`src/rtl/mips_pkg.sv`:
```
// rtl/mips_pkg.sv - shared decoded control-word layout for the MIPS pipeline
//
// Field positions of the 23-bit decoded control word, its width, and a packed
// struct with the same layout for readable construction and decoding.

package mips_pkg;

   localparam int CTRL_W    = 23;

   localparam int RS_HI     = 22;
   localparam int RS_LO     = 18;
   localparam int RT_HI     = 17;
   localparam int RT_LO     = 13;
   localparam int RD_HI     = 12;
   localparam int RD_LO     = 8;
   localparam int WE_BIT    = 7;
   localparam int ALU1_BIT  = 6;
   localparam int SEL_HI    = 5;
   localparam int SEL_LO    = 4;
   localparam int MUL_BIT   = 3;
   localparam int ALU2_BIT  = 2;
   localparam int MEMWR_BIT = 1;
   localparam int WBSEL_BIT = 0;

   typedef struct packed {
      logic [4:0] rs;
      logic [4:0] rt;
      logic [4:0] rd;
      logic       we;
      logic       alu1_mux;
      logic [1:0] sel_alu;
      logic       mul_st;
      logic       alu2_mux;
      logic       mem_wr;
      logic       mux_sel_wb;
   } ctrl_t;

endpackage

```
`src/rtl/hazard_chk.sv`:
```
// rtl/hazard_chk.sv - combinational read-after-write hazard detector
//
// Ports:
//   dec_valid, dec_word            : candidate word from the decoder
//   ex_/mem_/wb_valid, _word       : in-flight stage registers
//   hazard                         : decoder word reads a register still being
//                                    written by EX, MEM or WB

module hazard_chk
   import mips_pkg::*;
(
   input  logic              dec_valid,
   input  logic [CTRL_W-1:0] dec_word,
   input  logic              ex_valid,
   input  logic [CTRL_W-1:0] ex_word,
   input  logic              mem_valid,
   input  logic [CTRL_W-1:0] mem_word,
   input  logic              wb_valid,
   input  logic [CTRL_W-1:0] wb_word,
   output logic              hazard
);

   logic [4:0] w_rs;
   logic [4:0] w_rt;
   logic       w_rt_src;
   logic [4:0] w_ex_rd;
   logic [4:0] w_mem_rd;
   logic [4:0] w_wb_rd;
   logic       w_ex_hit;
   logic       w_mem_hit;
   logic       w_wb_hit;
   logic       w_unused;

   function automatic logic stage_hit(
      input logic       v,
      input logic       we,
      input logic [4:0] rd,
      input logic [4:0] rs,
      input logic [4:0] rt,
      input logic       rt_src
   );
      // r0 is hard-wired, so a write to it never blocks a reader
      return v && we && (rd != 5'd0) && ((rd == rs) || (rt_src && (rd == rt)));
   endfunction

   assign w_rs     = dec_word[RS_HI:RS_LO];
   assign w_rt     = dec_word[RT_HI:RT_LO];
   // A load names its destination in rt, so rt is not read
   assign w_rt_src = !(dec_word[WE_BIT] && dec_word[ALU1_BIT]);

   assign w_ex_rd  = ex_word[RD_HI:RD_LO];
   assign w_mem_rd = mem_word[RD_HI:RD_LO];
   assign w_wb_rd  = wb_word[RD_HI:RD_LO];

   assign w_ex_hit  = stage_hit(ex_valid,  ex_word[WE_BIT],  w_ex_rd,  w_rs, w_rt, w_rt_src);
   assign w_mem_hit = stage_hit(mem_valid, mem_word[WE_BIT], w_mem_rd, w_rs, w_rt, w_rt_src);
   // WB counts too: the register file is written at the end of WB, no bypass
   assign w_wb_hit  = stage_hit(wb_valid,  wb_word[WE_BIT],  w_wb_rd,  w_rs, w_rt, w_rt_src);

   assign hazard = dec_valid && (w_ex_hit || w_mem_hit || w_wb_hit);

   assign w_unused = ^{dec_word[RD_HI:RD_LO], dec_word[SEL_HI:0],
                       ex_word[RS_HI:RT_LO],  ex_word[ALU1_BIT:0],
                       mem_word[RS_HI:RT_LO], mem_word[ALU1_BIT:0],
                       wb_word[RS_HI:RT_LO],  wb_word[ALU1_BIT:0]};

endmodule

```
`src/rtl/pipe_sched.sv`:
```
// rtl/pipe_sched.sv - EX/MEM/WB stage scheduler with RAW stall and multiply hold
//
// Ports:
//   clk, rst                       : clock, synchronous active-high reset
//   dec_valid, dec_word            : decoded control word from ID
//   dec_ready                      : word accepted this cycle (IF/ID holds when low)
//   ex_/mem_/wb_valid, _word       : stage registers
//   wb_we                          : register-file write strobe
//   mul_busy                       : EX is holding a multiply
//   hazard_stall                   : RAW hazard seen this cycle

module pipe_sched
   import mips_pkg::*;
#(
   parameter int MUL_CYCLES = 4
)
(
   input  logic              clk,
   input  logic              rst,
   input  logic              dec_valid,
   input  logic [CTRL_W-1:0] dec_word,
   output logic              dec_ready,
   output logic              ex_valid,
   output logic [CTRL_W-1:0] ex_word,
   output logic              mem_valid,
   output logic [CTRL_W-1:0] mem_word,
   output logic              wb_valid,
   output logic [CTRL_W-1:0] wb_word,
   output logic              wb_we,
   output logic              mul_busy,
   output logic              hazard_stall
);

   localparam logic [3:0] L_MUL_INIT = 4'(MUL_CYCLES - 1);

   logic              r_ex_valid;
   logic [CTRL_W-1:0] r_ex_word;
   logic              r_mem_valid;
   logic [CTRL_W-1:0] r_mem_word;
   logic              r_wb_valid;
   logic [CTRL_W-1:0] r_wb_word;
   logic [3:0]        r_mul_cnt;

   logic              w_hazard;
   logic              w_ex_hold;

   hazard_chk u_hazard_chk (
      .dec_valid (dec_valid),
      .dec_word  (dec_word),
      .ex_valid  (r_ex_valid),
      .ex_word   (r_ex_word),
      .mem_valid (r_mem_valid),
      .mem_word  (r_mem_word),
      .wb_valid  (r_wb_valid),
      .wb_word   (r_wb_word),
      .hazard    (w_hazard)
   );

   assign w_ex_hold = (r_mul_cnt != 4'd0);

   always_ff @(posedge clk) begin
      if (rst) begin
         r_ex_valid  <= 1'b0;
         r_ex_word   <= '0;
         r_mem_valid <= 1'b0;
         r_mem_word  <= '0;
         r_wb_valid  <= 1'b0;
         r_wb_word   <= '0;
         r_mul_cnt   <= 4'd0;
      end else if (w_ex_hold) begin
         // Multiply occupies EX; the hold wins over any pending hazard and
         // MEM fills with bubbles while older work drains to WB
         r_mul_cnt   <= r_mul_cnt - 4'd1;
         r_mem_valid <= 1'b0;
         r_mem_word  <= '0;
         r_wb_valid  <= r_mem_valid;
         r_wb_word   <= r_mem_word;
      end else begin
         r_wb_valid  <= r_mem_valid;
         r_wb_word   <= r_mem_word;
         r_mem_valid <= r_ex_valid;
         r_mem_word  <= r_ex_word;
         if (w_hazard) begin
            r_ex_valid <= 1'b0;
            r_ex_word  <= '0;
         end else begin
            r_ex_valid <= dec_valid;
            r_ex_word  <= dec_word;
            if (dec_valid && dec_word[MUL_BIT]) begin
               r_mul_cnt <= L_MUL_INIT;
            end
         end
      end
   end

   assign dec_ready    = !(w_hazard || w_ex_hold);
   assign hazard_stall = w_hazard;
   assign mul_busy     = w_ex_hold;
   assign ex_valid     = r_ex_valid;
   assign ex_word      = r_ex_word;
   assign mem_valid    = r_mem_valid;
   assign mem_word     = r_mem_word;
   assign wb_valid     = r_wb_valid;
   assign wb_word      = r_wb_word;
   assign wb_we        = r_wb_valid && r_wb_word[WE_BIT];

endmodule

```
`config.mk`:
```
export PLATFORM = ihp-sg13g2
export DESIGN_NAME = pipe_sched
export DESIGN_NICKNAME = d
export VERILOG_FILES = /design/src/rtl/mips_pkg.sv /design/src/rtl/hazard_chk.sv /design/src/rtl/pipe_sched.sv
export SDC_FILE = /design/constraint.sdc
export NUM_CORES = 1
export LEC_CHECK = 0
export ABC_AREA = 1
export CORE_UTILIZATION = 55
export CTS_CLUSTER_DIAMETER = 40
export DETAILED_ROUTE_END_ITERATION = 12
export DONT_BUFFER_PORTS = 1
export PLACE_DENSITY = 0.75
export SKIP_CTS_REPAIR_TIMING = 1
export SYNTH_ARGS = -nofsm -noshare
export SYNTH_HDL_FRONTEND = slang
export SYNTH_SLANG_ARGS = --single-unit
export TNS_END_PERCENT = 30
```
`constraint.sdc`:
```
create_clock -name clk -period 1.2 [get_ports clk]
set_input_delay 0.24 -clock clk [delete_from_list [all_inputs] [get_ports clk]]
set_output_delay 0.24 -clock clk [all_outputs]
set_load 0.03 [all_outputs]
```
* Yosys cells after proc, flatten, opt, wreduce, memory -nomap -nowiden
Index checks and enable logic that the tools add are counted.
** Storage, ports and cells
- Memories kept :: 0
- Word-level logic and storage cells :: 50
- Latch bits :: 0
- RAM bits :: 0
- Register bits :: 76
- ROM bits :: 0
- Input bits :: 26
** Operators by class
- Reduce and logical (&&, ||, !) cells :: 30
- Bitwise gates (word level) :: 0
- Multiply operators :: 0
- Divide/modulo/power cells :: 0
- Shift operators :: 0
- Eq/ne operators :: 7
- Mux-type cells :: 5
- Add/sub/neg operators :: 1
- Magnitude comparators :: 0
** Operator list (number)
- $eq A5 B5 Y1 :: 6
- $mux W23 :: 1
- $logic_and A1 B1 Y1 :: 15
- $reduce_bool A5 Y1 :: 3
- $mux W4 :: 3
- $logic_or A1 B1 Y1 :: 6
- $reduce_bool A4 Y1 :: 1
- $sub A4 B1 Y4 const B :: 1
- $logic_not A1 Y1 :: 2
- $ne A2 B1 Y1 const B :: 1
- $reduce_and A2 Y1 :: 1
- $reduce_bool A2 Y1 :: 1
- $reduce_or A2 Y1 :: 1
- $mux W1 :: 1

* Logic depth before layout (Yosys ltp)
- Word-level depth :: 10
- Depth in mapped cells :: 12
- Gate-level depth less buffers :: 11

* Cells and area by module
A second synthesis with hierarchy kept.
** Second synthesis, totals
- Cells, all modules :: 359
- Area total of the unflattened synthesis :: 6205.2 µm²
** By module, submodules not included
- pipe_sched :: area each 5318.0 µm², instances 1, sequential area each 3723.1 µm², cells an instance 260
- hazard_chk :: area each 887.2 µm², instances 1, sequential area each 0.0 µm², cells an instance 99

* Worst setup path before layout
Ideal clock, no wire load.
- Path kind :: register -> output
- Start point :: reg r_mem_word[10] (netlist: mem_word[10])
- End point :: out dec_ready
- Required time :: 960 ps
- Arrival :: 1170 ps
- Stages on the path, launching flop included :: 11
- Slack :: -210 ps
- Cell sequence :: dfrbpq_1 -> xor2_1 -> nor2_1 -> nand2_2 -> nand2_2 -> nand2_1 -> nand3_1 -> nand2_2 -> buf_8 -> inv_2 -> nor2_1
** Between the ends
- Word-level cells in the longest chain between the ends :: 9
- Elaborated cells between the ends (all ways) :: 12
- Those cells by class :: eq/ne (2); reduce/logical (10)
** Ends and longest elaborated chain
- start, declared :: line pipe_sched.sv:39 : logic [CTRL_W-1:0] r_mem_word;
- start signal, assigned :: line pipe_sched.sv:82 : r_mem_word <= r_ex_word;
- $eq A5 B5 Y1 :: line hazard_chk.sv:43 : return v && we && (rd != 5'd0) && ((rd == rs) || (rt_src && (rd == rt)));
- $logic_and A1 B1 Y1 :: line hazard_chk.sv:43
- $logic_or A1 B1 Y1 :: line hazard_chk.sv:43
- $logic_and A1 B1 Y1 * :: line hazard_chk.sv:43
- $logic_or A1 B1 Y1 * (2 in a row) :: line hazard_chk.sv:60 : assign hazard = dec_valid && (w_ex_hit || w_mem_hit || w_wb_hit);
- $logic_and A1 B1 Y1 * :: line hazard_chk.sv:60
- named net hazard_stall :: line pipe_sched.sv:31 : output logic hazard_stall
- $logic_or A1 B1 Y1 * :: line pipe_sched.sv:96 : assign dec_ready = !(w_hazard || w_ex_hold);
- $logic_not A1 Y1 * :: line pipe_sched.sv:96
- end, declared :: line pipe_sched.sv:22 : output logic dec_ready,
The timed path passes the listed nets; every way through them passes the cells marked *.

* Worst setup path in the final report
- Start point :: reg r_mem_word[12] (netlist: mem_word[12])
- End point :: out dec_ready
** Between the ends
- Word-level cells in the longest chain between the ends :: 9
- Elaborated cells between the ends (all ways) :: 12
- Those cells by class :: eq/ne (2); reduce/logical (10)
** Ends and longest elaborated chain (line)
- $eq A5 B5 Y1 :: hazard_chk.sv:43
- $logic_and A1 B1 Y1 :: hazard_chk.sv:43
- $logic_or A1 B1 Y1 :: hazard_chk.sv:43
- $logic_and A1 B1 Y1 * :: hazard_chk.sv:43
- $logic_or A1 B1 Y1 * (2 in a row) :: hazard_chk.sv:60
- $logic_and A1 B1 Y1 * :: hazard_chk.sv:60
- $logic_or A1 B1 Y1 * :: pipe_sched.sv:96
- $logic_not A1 Y1 * :: pipe_sched.sv:96
Every way passes the cells marked *; elsewhere a longest branch is shown, timed or not.

==> impl_metrics.yaml <==
sta:
  drv_fanout: 2
  fin_crit_sh: 1.25
  skew_ns: 0.00376
  setup_slack_ns: -0.297
  setup_viol: 18
  period_minus_slack_ns: 1.50
  final_max_slew_viol_count: 0
  rsz0062_at_grt: "true"
  max_freq_ghz: 0.668
  maxSlewHeadroom: 0.919
  worstMarginPinSlew_ns: 0.202
  hold_viol: 0
cells_and_area:
  instances_no_fill: 485
  drive_above_1_share: 0.151
  num-fill-cells: 486
  antenna_cells: 0
  final_cell_mix: "tiehi, buf_1, dfrbpq_1"
  final_common_cell: "tiehi"
  fin_util: 0.720
  syn2layout_area_growth_pct: 27.7
  fin_nets: 498
logic_synthesis:
  synthDistinctLibCells: 22
  synthTopCellsByArea: "dfrbpq_1, nor2b_1, nand2_1, nand3_1, a21oi_1"
  synth_top_area_frac: 0.621
  avgSynthCellArea_um2: 18.3
  yosysTopAreaCell: "dfrbpq_1"
  syn_inst: 327
  ys_seq_area_frac: 0.621
  synth_area_mm2: 0.00600
  ys.warnings.count: 1
  ys_ff_latch: 76
global_route:
  grt_antenna_before_repair: 0
  grt_pass1_vias: 2465
  overflow: 0
  grt_max_degree: 51
  grt.total_usage: 0.0834
  grt_pass1_wl_mm: 17.4
floorplan:
  std_cell_rows: 27
  initial_core_util: 0.564
  io_pins: 102
  dieArea_mm2: 0.0194
  core_mm2: 0.0106
  tap_cells: 0
  fp.dieH_um: 139
  fp.dieW_um: 139
clock_tree:
  cts_tree: "built"
  clkTransAtPathRegs_ns: 0.03
  numCtsBuffers: 17
  clock_sinks: 76
  cts-root-buf: "buf_4"
  cts_buffer_depth: 2
  htreeDepth: 4
  clock_latency_ns: 0.33
worst_setup_path:
  rrSetupSlack_ns: -0.15
  r2r-end: "ex_word[12]"
  start_kind: "flip-flop"
  worstPathMaxFanout: 4
  reg2reg_from: "mem_word[12]"
  cp.required_ns: 0.96
  worstSetupPathType: "flip-flop to output pin"
  crit_arrival_ns: 1.26
  end_kind: "output pin"
  ff2ff_path_depth: 12
placed_design:
  placed_cells: 437
  place_hpwl_mm: 8.96
  portBuffers: 0
  gp_congestion: 0.525
route:
  drc: 0
  ant_nets: 0
  via_per_inst: 5.05
  vias: 2447
  drtIter0Drc: 130
  firstDrtPassIters: 4
  wl_per_cell_um: 24.1
  wirelength_mm: 11.7
run_status:
  violations: "fanout limit, setup timing"
  status: "finished, violations left"
power_and_ir_drop:
  power.density_mw_per_mm2: 829
  peakVddDrop_mv: 8.48
  design_power_total_w: 0.00635
  power_leakage_nw: 229
worst_hold_path:
  hold_class: "primary input to flip-flop"
  hold_end: "ex_word[2]"
  holdCritStartpoint: "dec_word[2]"
  min_path_cells: 2
job:
  maxCapViolCount: 0
==> layout make-up <==
cell class              instances  area, um^2  share of cell area
tie cells                      76         552              0.0720
repair buffers                 66         675              0.0881
clock inverters                 4        21.8             0.00284
multi-input cells             216        2040               0.267
flip-flops and latches         76        3760               0.490
inverters                      19         138              0.0180
clock buffers                  28         472              0.0616
==> sequential cells by signal, summed over array words and instances (netlist names) <==
signal / cells
mem_word: 23
ex_valid: 1
wb_word: 23
ex_word: 23
wb_valid: 1
r_mul_cnt: 4
mem_valid: 1
==> synthesized netlist by cell type <==
master / number
inv_1: 10
nand2_1: 47
nand2_2: 5
xnor2_1: 14
nor3_1: 7
a21oi_1: 25
tiehi: 1
nor2b_1: 38
nand3_1: 28
nor2b_2: 1
buf_8: 2
buf_1: 8
inv_2: 8
dfrbpq_1: 76
buf_4: 1
o21ai_1: 5
nor3_2: 2
xor2_1: 12
buf_2: 4
nand2b_1: 2
nor2_1: 30
inv_4: 1
==> power by group <==
group | total [W] | switching [W] | internal, W
clock | 0.00179 | 0.000678 | 0.00112
sequential | 0.00390 | 0.000217 | 0.00368
combinational | 0.000657 | 0.000374 | 0.000283
total | 0.00635 | 0.00127 | 0.00508
==> critical path, stage by stage (launching register included) <==
cell	delay, ns
dfrbpq_2	0.21
inv_2	0.04
nand3_1	0.11
nor3_2	0.11
nor3_2	0.05
nand2_2	0.04
nand3_1	0.10
nand2_2	0.10
inv_8	0.04
nor2_2	0.13
==> worst max path at each step <==
stage                 startpoint            to  slack, ns  cells past startpoint
floorplan             ex_word[8]     dec_ready      -0.02                     11
global placement     dec_word[6]    ex_word[0]      -0.04                     12
detailed placement   dec_word[6]   ex_word[12]      -0.09                     12
CTS                 mem_word[12]  hazard_stall      -0.34                     10
global route        mem_word[11]     dec_ready      -0.41                      9
finish              mem_word[12]     dec_ready      -0.30                      9
==> kinds of logic (layout without fill, tap and decap cells) <==
group,Yosys count,after routing,share of synthesized area
flops,76,76,0.621
xor+xnor,26,26,0.0629
simple gates,160,160,0.223
buf+inv,34,117,0.0466
compound gates,30,30,0.0454
other cells,1,76,0.00121
==> per-stage QoR <==
| stage | cell area (um^2) | TNS [ns] | hold WS [ns] | setup WS (ns) |
|---|---|---|---|---|
| final | 7660 | -2.05 | 0.0195 | -0.297 |
| after global routing | 7660 | -4.48 | 0.000357 | -0.406 |
| after CTS | 7320 | -1.62 | -0.0389 | -0.335 |
| after detailed placement | 6830 | -0.952 | 0.284 | -0.0937 |
| after global placement | 6830 | -0.386 | 0.264 | -0.0417 |
| after floorplan | 6580 | -0.0152 | 0.270 | -0.0152 |
==> layer usage <==
layer	routed length (um)	up-vias	track usage
Metal1	-	1330	-
Metal2	6930	1075	0.231
Metal3	4580	42	0.117
Metal4	173	0	0.000479
Metal5	0	-	0
(Power assumes the default switching activity.)
